## src/rtl/crypto_copro_regif_pkg.sv

```systemverilog
// crypto_copro_pkg: shared constants for the crypto coprocessor register front-end.
//   - CTL / STAT bit positions
//   - FSM state type
//   - word-index helpers for the register map layout
package crypto_copro_pkg;

    // CTL fields
    localparam int CTL_START  = 0;
    localparam int CTL_FIRST  = 1;
    localparam int CTL_FINAL  = 2;
    localparam int CTL_IRQ_EN = 3;

    // STAT fields
    localparam int STAT_BUSY = 0;
    localparam int STAT_DONE = 1;
    localparam int STAT_ERR  = 2;

    typedef enum logic {
        ST_IDLE = 1'b0,
        ST_BUSY = 1'b1
    } state_e;

    // Word index of RES[0]; result bank follows the input banks.
    function automatic int res_idx(input int nb, input int nw);
        return nb * nw;
    endfunction

    function automatic int ctl_idx(input int nb, input int nw);
        return (nb + 1) * nw;
    endfunction

    function automatic int stat_idx(input int nb, input int nw);
        return ctl_idx(nb, nw) + 1;
    endfunction

endpackage

```

## src/rtl/crypto_copro_regif_be_reg.sv

```systemverilog
// regif_be_reg: 32-bit register with per-byte write enables.
//   clk_i, rst_ni : clock, async active-low reset (clears to 0)
//   i_we          : write strobe
//   i_be          : byte enables, byte b covers bits [8b+7:8b]
//   i_wdata       : write data
//   o_q           : stored value
module regif_be_reg (
    input  logic        clk_i,
    input  logic        rst_ni,
    input  logic        i_we,
    input  logic [3:0]  i_be,
    input  logic [31:0] i_wdata,
    output logic [31:0] o_q
);

    logic [31:0] r_q;

    always_ff @(posedge clk_i or negedge rst_ni) begin
        if (!rst_ni) begin
            r_q <= '0;
        end else if (i_we) begin
            for (int b = 0; b < 4; b++) begin
                if (i_be[b]) r_q[b*8 +: 8] <= i_wdata[b*8 +: 8];
            end
        end
    end

    assign o_q = r_q;

endmodule

```

## src/rtl/crypto_copro_regif.sv

```systemverilog
// crypto_copro_regif: memory-mapped register front-end for a multi-operand
// crypto coprocessor.
//   device_*      : device bus port; one-cycle registered response for every req
//   cp_operands_o : all input banks, bank b word w at [(b*NumWords+w)*32 +: 32]
//   cp_ld_o       : one-cycle start pulse; cp_first_o / cp_fb_o held while BUSY
//   cp_rdy_i      : core done strobe, cp_result_i captured into RES on it
//   irq_o         : STAT.DONE & CTL.IRQ_EN
// Map (word index): IN[b][w] = b*NumWords+w, RES[w] after the inputs,
// CTL = (NumInBanks+1)*NumWords, STAT = CTL+1.
module crypto_copro_regif
    import crypto_copro_pkg::*;
#(
    parameter int AddrWidth  = 32,
    parameter int RegAddr    = 8,
    parameter int NumInBanks = 3,
    parameter int NumWords   = 4
) (
    input  logic                             clk_i,
    input  logic                             rst_ni,
    input  logic                             device_req_i,
    input  logic [AddrWidth-1:0]             device_addr_i,
    input  logic                             device_we_i,
    input  logic [3:0]                       device_be_i,
    input  logic [31:0]                      device_wdata_i,
    output logic                             device_rvalid_o,
    output logic [31:0]                      device_rdata_o,
    output logic [NumInBanks*NumWords*32-1:0] cp_operands_o,
    output logic                             cp_ld_o,
    output logic                             cp_first_o,
    output logic                             cp_fb_o,
    input  logic                             cp_rdy_i,
    input  logic [NumWords*32-1:0]           cp_result_i,
    output logic                             irq_o
);

    localparam int IW  = RegAddr - 2;
    localparam int NIN = NumInBanks * NumWords;

    localparam logic [IW-1:0] IDX_RES  = IW'(res_idx(NumInBanks, NumWords));
    localparam logic [IW-1:0] IDX_CTL  = IW'(ctl_idx(NumInBanks, NumWords));
    localparam logic [IW-1:0] IDX_STAT = IW'(stat_idx(NumInBanks, NumWords));

    // Only FIRST/FINAL/IRQ_EN are stored; START always reads back as 0.
    localparam logic [31:0] CTL_RD_MASK = 32'h0000_000E;

    state_e                     r_state;
    logic                       r_ld;
    logic                       r_done;
    logic                       r_err;
    logic [NumWords-1:0][31:0]  r_res;
    logic                       r_rvalid;
    logic [31:0]                r_rdata;

    logic [IW-1:0]              w_idx;
    logic                       w_wr;
    logic                       w_rd;
    logic                       w_busy;
    logic [NIN-1:0]             w_in_hit;
    logic                       w_in_any;
    logic [NIN-1:0]             w_in_we;
    logic [NIN-1:0][31:0]       w_in_q;
    logic                       w_ctl_wr;
    logic                       w_stat_wr;
    logic                       w_start;
    logic                       w_ctl_chg;
    logic                       w_err_set;
    logic                       w_done_clr;
    logic                       w_err_clr;
    logic [31:0]                w_ctl_d;
    logic [31:0]                w_ctl_q;
    logic [31:0]                w_rdata;

    assign w_idx  = device_addr_i[RegAddr-1:2];
    assign w_wr   = device_req_i & device_we_i;
    assign w_rd   = device_req_i & ~device_we_i;
    assign w_busy = (r_state == ST_BUSY);

    always_comb begin
        w_in_hit = '0;
        for (int k = 0; k < NIN; k++) begin
            w_in_hit[k] = (w_idx == IW'(k));
        end
    end

    assign w_in_any  = |w_in_hit;
    // Operand banks are frozen while the core is consuming them.
    assign w_in_we   = w_in_hit & {NIN{w_wr & ~w_busy}};
    assign w_ctl_wr  = w_wr & (w_idx == IDX_CTL);
    assign w_stat_wr = w_wr & (w_idx == IDX_STAT);

    assign w_start    = w_ctl_wr & device_be_i[0] & device_wdata_i[CTL_START] & ~w_busy;
    assign w_done_clr = w_stat_wr & device_be_i[0] & device_wdata_i[STAT_DONE];
    assign w_err_clr  = w_stat_wr & device_be_i[0] & device_wdata_i[STAT_ERR];

    // A busy-time CTL write is an error if it restarts or tries to alter
    // FIRST/FINAL; rewriting them with their current values (e.g. to toggle
    // IRQ_EN alone) is harmless.
    assign w_ctl_chg = (device_wdata_i[CTL_FINAL:CTL_FIRST] != w_ctl_q[CTL_FINAL:CTL_FIRST]);
    assign w_err_set = w_busy & w_wr &
                       (w_in_any |
                        (w_ctl_wr & device_be_i[0] & (device_wdata_i[CTL_START] | w_ctl_chg)));

    // CTL next-value: IRQ_EN always writable, FIRST/FINAL held while BUSY.
    always_comb begin
        w_ctl_d             = '0;
        w_ctl_d[CTL_IRQ_EN] = device_wdata_i[CTL_IRQ_EN];
        w_ctl_d[CTL_FIRST]  = w_busy ? w_ctl_q[CTL_FIRST] : device_wdata_i[CTL_FIRST];
        w_ctl_d[CTL_FINAL]  = w_busy ? w_ctl_q[CTL_FINAL] : device_wdata_i[CTL_FINAL];
    end

    regif_be_reg u_in [NIN-1:0] (
        .clk_i   (clk_i),
        .rst_ni  (rst_ni),
        .i_we    (w_in_we),
        .i_be    (device_be_i),
        .i_wdata (device_wdata_i),
        .o_q     (w_in_q)
    );

    regif_be_reg u_ctl (
        .clk_i   (clk_i),
        .rst_ni  (rst_ni),
        .i_we    (w_ctl_wr),
        .i_be    (device_be_i),
        .i_wdata (w_ctl_d),
        .o_q     (w_ctl_q)
    );

    // FSM plus STAT bits. Clears are applied before sets so a same-cycle
    // set (core done, new error) wins over a W1C.
    always_ff @(posedge clk_i or negedge rst_ni) begin
        if (!rst_ni) begin
            r_state <= ST_IDLE;
            r_ld    <= 1'b0;
            r_done  <= 1'b0;
            r_err   <= 1'b0;
            r_res   <= '0;
        end else begin
            r_ld <= 1'b0;
            if (w_done_clr) r_done <= 1'b0;
            if (w_err_clr)  r_err  <= 1'b0;
            if (w_err_set)  r_err  <= 1'b1;
            case (r_state)
                ST_IDLE: begin
                    if (w_start) begin
                        r_state <= ST_BUSY;
                        r_ld    <= 1'b1;
                        r_done  <= 1'b0;
                    end
                end
                ST_BUSY: begin
                    if (cp_rdy_i) begin
                        r_state <= ST_IDLE;
                        r_res   <= cp_result_i;
                        r_done  <= 1'b1;
                    end
                end
            endcase
        end
    end

    always_comb begin
        w_rdata = '0;
        if (w_rd) begin
            for (int k = 0; k < NIN; k++) begin
                if (w_in_hit[k]) w_rdata = w_in_q[k];
            end
            for (int w = 0; w < NumWords; w++) begin
                if (w_idx == IDX_RES + IW'(w)) w_rdata = r_res[w];
            end
            if (w_idx == IDX_CTL) w_rdata = w_ctl_q & CTL_RD_MASK;
            if (w_idx == IDX_STAT) begin
                w_rdata[STAT_BUSY] = w_busy;
                w_rdata[STAT_DONE] = r_done;
                w_rdata[STAT_ERR]  = r_err;
            end
        end
    end

    always_ff @(posedge clk_i or negedge rst_ni) begin
        if (!rst_ni) begin
            r_rvalid <= 1'b0;
            r_rdata  <= '0;
        end else begin
            r_rvalid <= device_req_i;
            r_rdata  <= w_rdata;
        end
    end

    assign device_rvalid_o = r_rvalid;
    assign device_rdata_o  = r_rdata;
    assign cp_operands_o   = w_in_q;
    assign cp_ld_o         = r_ld;
    assign cp_first_o      = w_ctl_q[CTL_FIRST];
    assign cp_fb_o         = w_ctl_q[CTL_FINAL];
    assign irq_o           = r_done & w_ctl_q[CTL_IRQ_EN];

endmodule
```

## config.mk

```make
export PLATFORM = asap7
export DESIGN_NAME = crypto_copro_regif
export DESIGN_NICKNAME = d
export VERILOG_FILES = /design/src/rtl/crypto_copro_regif_pkg.sv /design/src/rtl/crypto_copro_regif_be_reg.sv /design/src/rtl/crypto_copro_regif.sv
export SDC_FILE = /design/constraint.sdc
export NUM_CORES = 1
export LEC_CHECK = 0
export BUFFER_PORTS_ARGS = -buffer_cell BUFx2_ASAP7_75t_R
export CORE_MARGIN = 3
export CORE_UTILIZATION = 30
export CORNER = TC
export CTS_CLUSTER_SIZE = 10
export DETAILED_ROUTE_END_ITERATION = 12
export GPL_TIMING_DRIVEN = 0
export PLACE_DENSITY = 0.62
export SYNTH_ARGS = -nofsm -noshare
export SYNTH_HDL_FRONTEND = slang
export SYNTH_SLANG_ARGS = --single-unit
```

## constraint.sdc

```tcl
# times in ps, capacitances in fF
create_clock -name clk_i -period 290 [get_ports clk_i]
set_input_delay 14.5 -clock clk_i [delete_from_list [all_inputs] [get_ports clk_i]]
set_output_delay 14.5 -clock clk_i [all_outputs]
set_load 0.5 [all_outputs]
```

==> results.py, run 1 <==
metrics = {
    "layout": {
        "drive_gt1_frac": 0.416,
        "utilization": 0.430,
        "fillers": 6534,
        "nNetsFinal": 4918,
        "finalNonFillerCells": 5051,
        "synthToLayoutAreaGrowth_pct": 41.9,
        "multiInputGateArea_um2": 153,
        "n_antenna_cell": 0,
        "final_design_area_no_fill_um2": 559,
        "seqCellArea_um2": 209,
    },
    "worst_setup_path": {
        "cp-end-kind": "register",
        "crit_fanout": 10,
        "start_kind": "primary input",
        "critPathRequiredTime_ps": 367,
        "worstPathArrival_ps": 388,
        "critPathKind": "primary input to register",
    },
    "yosys": {
        "synthArstFlopShare": 1.00,
        "seq_area_frac_synth": 0.531,
        "yosysTopAreaCell": "DFFASRHQNx1",
        "synth_commonest_cells": "552 x DFFASRHQNx1, 524 x AO21x1, 428 x INVx1, 342 x AND3x1, 187 x NOR2x1",
        "synthCells": 2679,
        "ys.flop_type": "DFFASRHQNx1",
        "synth_seq_cells": 552,
        "ys_types": 37,
        "syn_area_um2": 394,
        "yosysMostFrequentCell": "DFFASRHQNx1",
        "yosysTopAreaCellShare": 0.531,
        "syn_area_per_cell_um2": 0.147,
        "synthTopCellsByArea": "DFFASRHQNx1 53%, AO21x1 12%, AND3x1 7.6%",
        "yosysWarnings": 1,
    },
    "status": {
        "outcome": "complete, but fails checks",
        "violations": "setup timing",
    },
    "power_and_ir_drop": {
        "totalPowerFinal_mw": 5.10,
        "cellLeakagePower_nw": 456,
        "power.density_nw_per_um2": 9120,
        "peakVddDrop_uv": 5840,
    },
    "clock_network": {
        "htreeDepth": 2,
        "ctsRootBufferMaster": "BUFx8",
        "cts.sinks": 552,
        "tritoncts": "built",
        "clock_latency_ps": 112,
        "clockBufferDepth": 3,
        "cts-buffers-inserted": 61,
        "clk_pin_slew_ps": 12,
    },
    "detailed_routing": {
        "drt_drc_violations_left": 0,
        "via_count": 39500,
        "drt_iter0_drc": 1092,
        "ant_nets": 0,
        "wl_per_cell_um": 4.00,
        "drt_wl_total_um": 20200,
        "drt_first_pass_iters": 5,
        "via_per_inst": 7.82,
    },
    "grt": {
        "grt_pass1_wl_um": 26300,
        "grt_pass1_vias": 32700,
        "grt-ovfl-total": 0,
        "grt_usage": 0.129,
        "grt_max_degree": 96,
    },
    "placement": {
        "hpwl_um": 15500,
        "placed_cells": 4164,
        "routabilityCongestion": 0.622,
        "portBuffers": 594,
        "dpl-instance-area_um2": 474,
    },
    "sta": {
        "final_max_slew_viol_count": 0,
        "hold_viol": 0,
        "timing.final.crit_share": 1.07,
        "worst_slack_ps": -21.3,
        "slew_headroom": 0.0829,
        "skew_ps": 12.4,
        "worst_slew_pin_slew_ps": 293,
        "fin_crit_ps": 311,
        "rsz0062_at_grt": "yes",
        "fmax_ghz": 3.21,
        "setup_viol": 46,
    },
    "floorplanning": {
        "num_io_pins": 622,
        "num_rows": 133,
        "core-area_um2": 1300,
        "start_util": 0.303,
        "die_x_um": 42.2,
        "die-area_um2": 1780,
        "die_height_um": 42.2,
    },
    "worst_hold_path": {
        "hold_class": "primary input to register",
    },
    "flow_run": {
        "drv_cap": 0,
    },
}
[registers in the layout, summed over array words and instances (netlist names)]
name / count
cp_ld_o: 1
device_rdata_o: 32
device_rvalid_o: 1
r_done: 1
r_err: 1
r_res: 128
r_state: 1
u_ctl.o_q: 3
u_in.o_q: 384
[cells by family (layout without fill, tap and decap cells)]
logic type      Yosys count  count (layout)  synth area share
compound gates          823             823             0.229
other cells               1             552          0.000111
buf+inv                 632            2120            0.0869
xor+xnor                  2               2          0.000814
simple gates            669             669             0.152
flops                   552             552             0.531
[power by group]
| part | internal, mW | leakage [nW] | switching, mW |
|---|---|---|---|
| combinational | 0.438 | 338 | 0.473 |
| sequential | 1.73 | 87.8 | 0.119 |
| clock | 1.39 | 30.4 | 0.955 |
[metal layers]
metal	GRT usage	up-vias	wire length (um)
M1	-	12600	-
M2	0.255	22100	6250
M3	0.248	4176	9150
M4	0.0805	624	3520
M5	0.0499	22	1290
M6	0	0	28
M7	0	-	0
[cells in the final DEF (no fill, tap or decap), types with 15 or more instances in the layout]
cell type,instances
DFFASRHQNx1,552
OA211x2,25
AOI21x1,27
OA22x2,103
AO21x1,524
AOI221x1,27
OA222x2,46
BUFx2,1542
NOR2x1,187
AND4x1,30
OAI22x1,24
TIEHIx1,552
AND3x1,341
OR2x2,15
BUFx3,46
OA21x2,18
BUFx4f,16
NAND2x1,16
INVx1,426
AO221x1,15
BUFx16f,57
NAND2x2,41
[critical path: stages]
cell and delay, ps:
BUFx2 19, BUFx2 32, INVx1 23, OR3x1 54, BUFx2 55, NOR2x1 55, BUFx2 51, AO221x1 47
AOI21x1 19
[area by class of cell]
type	count	area share
sequential	552	0.374
multi-input combinational	1494	0.274
timing repair buffer	1427	0.192
tie	552	0.0432
clock buffer	61	0.0337
inverter	428	0.0335
buffer	201	0.0308
tap	333	0.0174
clock inverter	3	0.00110
[metrics by stage]
step           setup TNS (ps)  hold slack, ps  setup slack (ps)
5_1_grt                 -94.5            3.66             -9.04
3_3_place_gp          -456274            28.9              -827
2_1_floorplan               0           -6.66             0.537
4_1_cts                 -1061          0.0967             -15.3
3_5_place_dp           -27476            29.0              -117
6_report                 -239            11.1             -21.3
[worst paths after layout]
| check | slack, ps | cells after the start | end | start |
|---|---|---|---|---|
| setup / recovery | -21 | 9 | device_rdata_o[26] | device_addr_i[5] |
| hold / removal | 11 | 6 | u_in[2].o_q[12] | device_be_i[1] |
| setup reg to reg | -6 | 5 | u_in[9].o_q[28] | r_state |
| hold reg to reg | 72 | 2 | u_in[5].o_q[16] | u_in[5].o_q[16] |
| max in group asynchronous | 51 | 9 | u_in[6].o_q[6] | rst_ni |
| min in group asynchronous | 16 | 7 | r_res[50] | rst_ni |
[repair_timing]
action,in CTS,in global routing
pin swaps,2,50
setup endpoints to repair,499,465
endpoints found under the hold margin,711,0
hold buffers,815,0
setup buffers,3,6
cloned,0,2
Note: power is estimated with default switching activity, not from simulation.
==> run 2, diff against run 1 <==
==> constraint.sdc (replaced) <==
# times in ps, capacitances in fF
create_clock -name clk_i -period 290 [get_ports clk_i]
set_input_delay 29 -clock clk_i [delete_from_list [all_inputs] [get_ports clk_i]]
set_output_delay 29 -clock clk_i [all_outputs]
set_load 0.5 [all_outputs]
==> run 2 against run 1 <==
The run still ends with setup timing unresolved. Clock skew up 2.4 ps. Sequential power about the same. First-iteration DRC count fell by 9.9%. Cell area shrank 1.4%. Largest power group unchanged. Worst setup slack improved by 10 ps. Clock power about the same. Global-route usage fell by 0.065 points. Highest routed layer unchanged.
==> results.py, run 2 (same netlist as run 1, synthesis figures left out) <==
metrics = {
    "layout": {
        "seqCellArea_um2": 209,
        "drive_gt1_frac": 0.402,
        "mostFrequentLayoutCells": "1,423 x BUFx2, 552 x DFFASRHQNx1, 552 x TIEHIx1",
        "multiInputGateArea_um2": 153,
        "finalNonFillerCells": 4938,
        "final_common_cell": "BUFx2",
        "n_antenna_cell": 0,
        "fillers": 6558,
        "nNetsFinal": 4804,
        "utilization": 0.424,
        "synthToLayoutAreaGrowth_pct": 39.8,
        "largest_register_ffs": 384,
    },
    "detailed_routing": {
        "via_per_inst": 7.88,
        "ant_nets": 0,
        "drt_drc_violations_left": 0,
        "drt_iter0_drc": 984,
        "via_count": 38900,
        "drt_wl_total_um": 20100,
        "wl_per_cell_um": 4.08,
        "m3_wirelength_um": 9230,
        "wl_m2_um": 6220,
        "drt_first_pass_iters": 4,
        "m4_length_um": 3570,
    },
    "floorplanning": {
        "num_io_pins": 622,
        "die_height_um": 42.2,
        "start_util": 0.303,
        "die_x_um": 42.2,
        "die-area_um2": 1780,
        "num_rows": 133,
        "core-area_um2": 1300,
    },
    "sta": {
        "fin_crit_ps": 301,
        "final_max_slew_viol_count": 0,
        "slew_headroom": 0.0355,
        "worst_slack_ps": -11.3,
        "hold_viol": 0,
        "skew_ps": 14.8,
        "fmax_ghz": 3.32,
        "rsz0062_at_grt": "yes",
        "worst_slew_pin_slew_ps": 309,
        "setup_viol": 57,
        "timing.final.crit_share": 1.04,
    },
    "worst_setup_path": {
        "startpoint": "rst_ni",
        "reg2reg_to": "u_in[5].o_q[4]",
        "timing.rr.start": "r_state",
        "reg2reg_slack_ps": -4,
        "critPathRequiredTime_ps": 420,
        "crit_top_cell": "BUFx2",
        "cp-endpoint": "u_in[7].o_q[11]",
        "cp-end-kind": "async pin",
        "critPathKind": "primary input to async pin",
        "worstPathCellList": "BUFx2 > BUFx2 > BUFx2 > BUFx8 > BUFx2 > BUFx24 > BUFx24 > BUFx24",
        "rr_worst_depth": 5,
        "slowest_delay_ps": 58,
        "crit_fanout": 98,
        "start_kind": "primary input",
        "worstPathArrival_ps": 431,
        "cp_slowest_cell": "BUFx24",
    },
    "placement": {
        "placed_cells": 4163,
        "place_ws_ps": -119,
        "portBuffers": 594,
        "routabilityCongestion": 0.625,
        "hpwl_um": 15600,
    },
    "clock_network": {
        "clk_pin_slew_ps": 13,
        "cts.sinks": 552,
        "clock_latency_ps": 115,
        "ctsRootBufferMaster": "BUFx8",
        "htreeDepth": 2,
        "cts-buffers-inserted": 61,
        "tritoncts": "built",
        "clockBufferDepth": 3,
    },
    "grt": {
        "grt_pass1_vias": 32100,
        "grt_usage": 0.128,
        "grt-ovfl-total": 0,
        "grt_pass1_wl_um": 26100,
        "grt_max_degree": 98,
    },
    "status": {
        "violations": "setup timing",
        "outcome": "complete, but fails checks",
    },
    "power_and_ir_drop": {
        "cellLeakagePower_nw": 449,
        "peakVddDrop_uv": 5560,
        "power.density_nw_per_um2": 9240,
        "totalPowerFinal_mw": 5.09,
    },
    "flow_run": {
        "drv_cap": 0,
    },
    "worst_hold_path": {
        "hold_class": "primary input to register",
        "hold-path-cell-count": 6,
    },
}
run 2: through the flow:
step | area (um2) | setup TNS [ps] | hold WS, ps
finish | 551 | -296 | 6.93
detailed placement | 474 | -29379 | 43.6
global route | 551 | -0.915 | 0.0507
CTS | 550 | -0.632 | 0.0958
floorplan | 419 | -7.96 | 7.84
global placement | 472 | -465659 | 43.0
run 2: layout make-up:
type / instances / share of cell area
flip-flops and latches: 552 / 0.380
multi-input cells: 1494 / 0.278
repair buffers: 1312 / 0.179
tie cells: 552 / 0.0438
clock buffers: 61 / 0.0342
inverters: 428 / 0.0341
plain buffers: 202 / 0.0318
well taps: 333 / 0.0176
clock inverters: 4 / 0.00191
run 2: worst max-delay path: cells and delay by family:
kind                   cells  cell delay, ps
buffers and inverters      8             240
run 2: worst min path at each step:
stage / end / startpoint / slack (ps)
after floorplan: cp_ld_o / rst_ni / 8
after global placement: device_rvalid_o / device_req_i / 43
after detailed placement: device_rvalid_o / device_req_i / 44
after CTS: r_res[104] / cp_result_i[104] / 0.1
after global routing: r_res[83] / cp_result_i[83] / 0.05
final: r_res[114] / cp_result_i[114] / 7
run 2: power breakdown:
part | internal, mW | leakage (nW) | switching (mW) | total, mW
Combinational | 0.417 | 330 | 0.465 | 0.883
Clock | 1.39 | 30.8 | 0.969 | 2.36
Sequential | 1.73 | 87.8 | 0.120 | 1.85
run 2: metal layers:
| metal | GRT usage | part of all wire |
|---|---|---|
| M7 | 0 | 0 |
| M6 | 0 | 0.000099 |
| M5 | 0.0427 | 0.056 |
| M4 | 0.0794 | 0.18 |
| M3 | 0.251 | 0.46 |
| M2 | 0.256 | 0.31 |
run 2: what timing repair did:
action	in CTS	in global routing
pin swaps	7	2
setup endpoints to repair	516	333
hold buffers	700	3
gates cloned	1	1
endpoints found under the hold margin	683	3
setup buffers	3	4
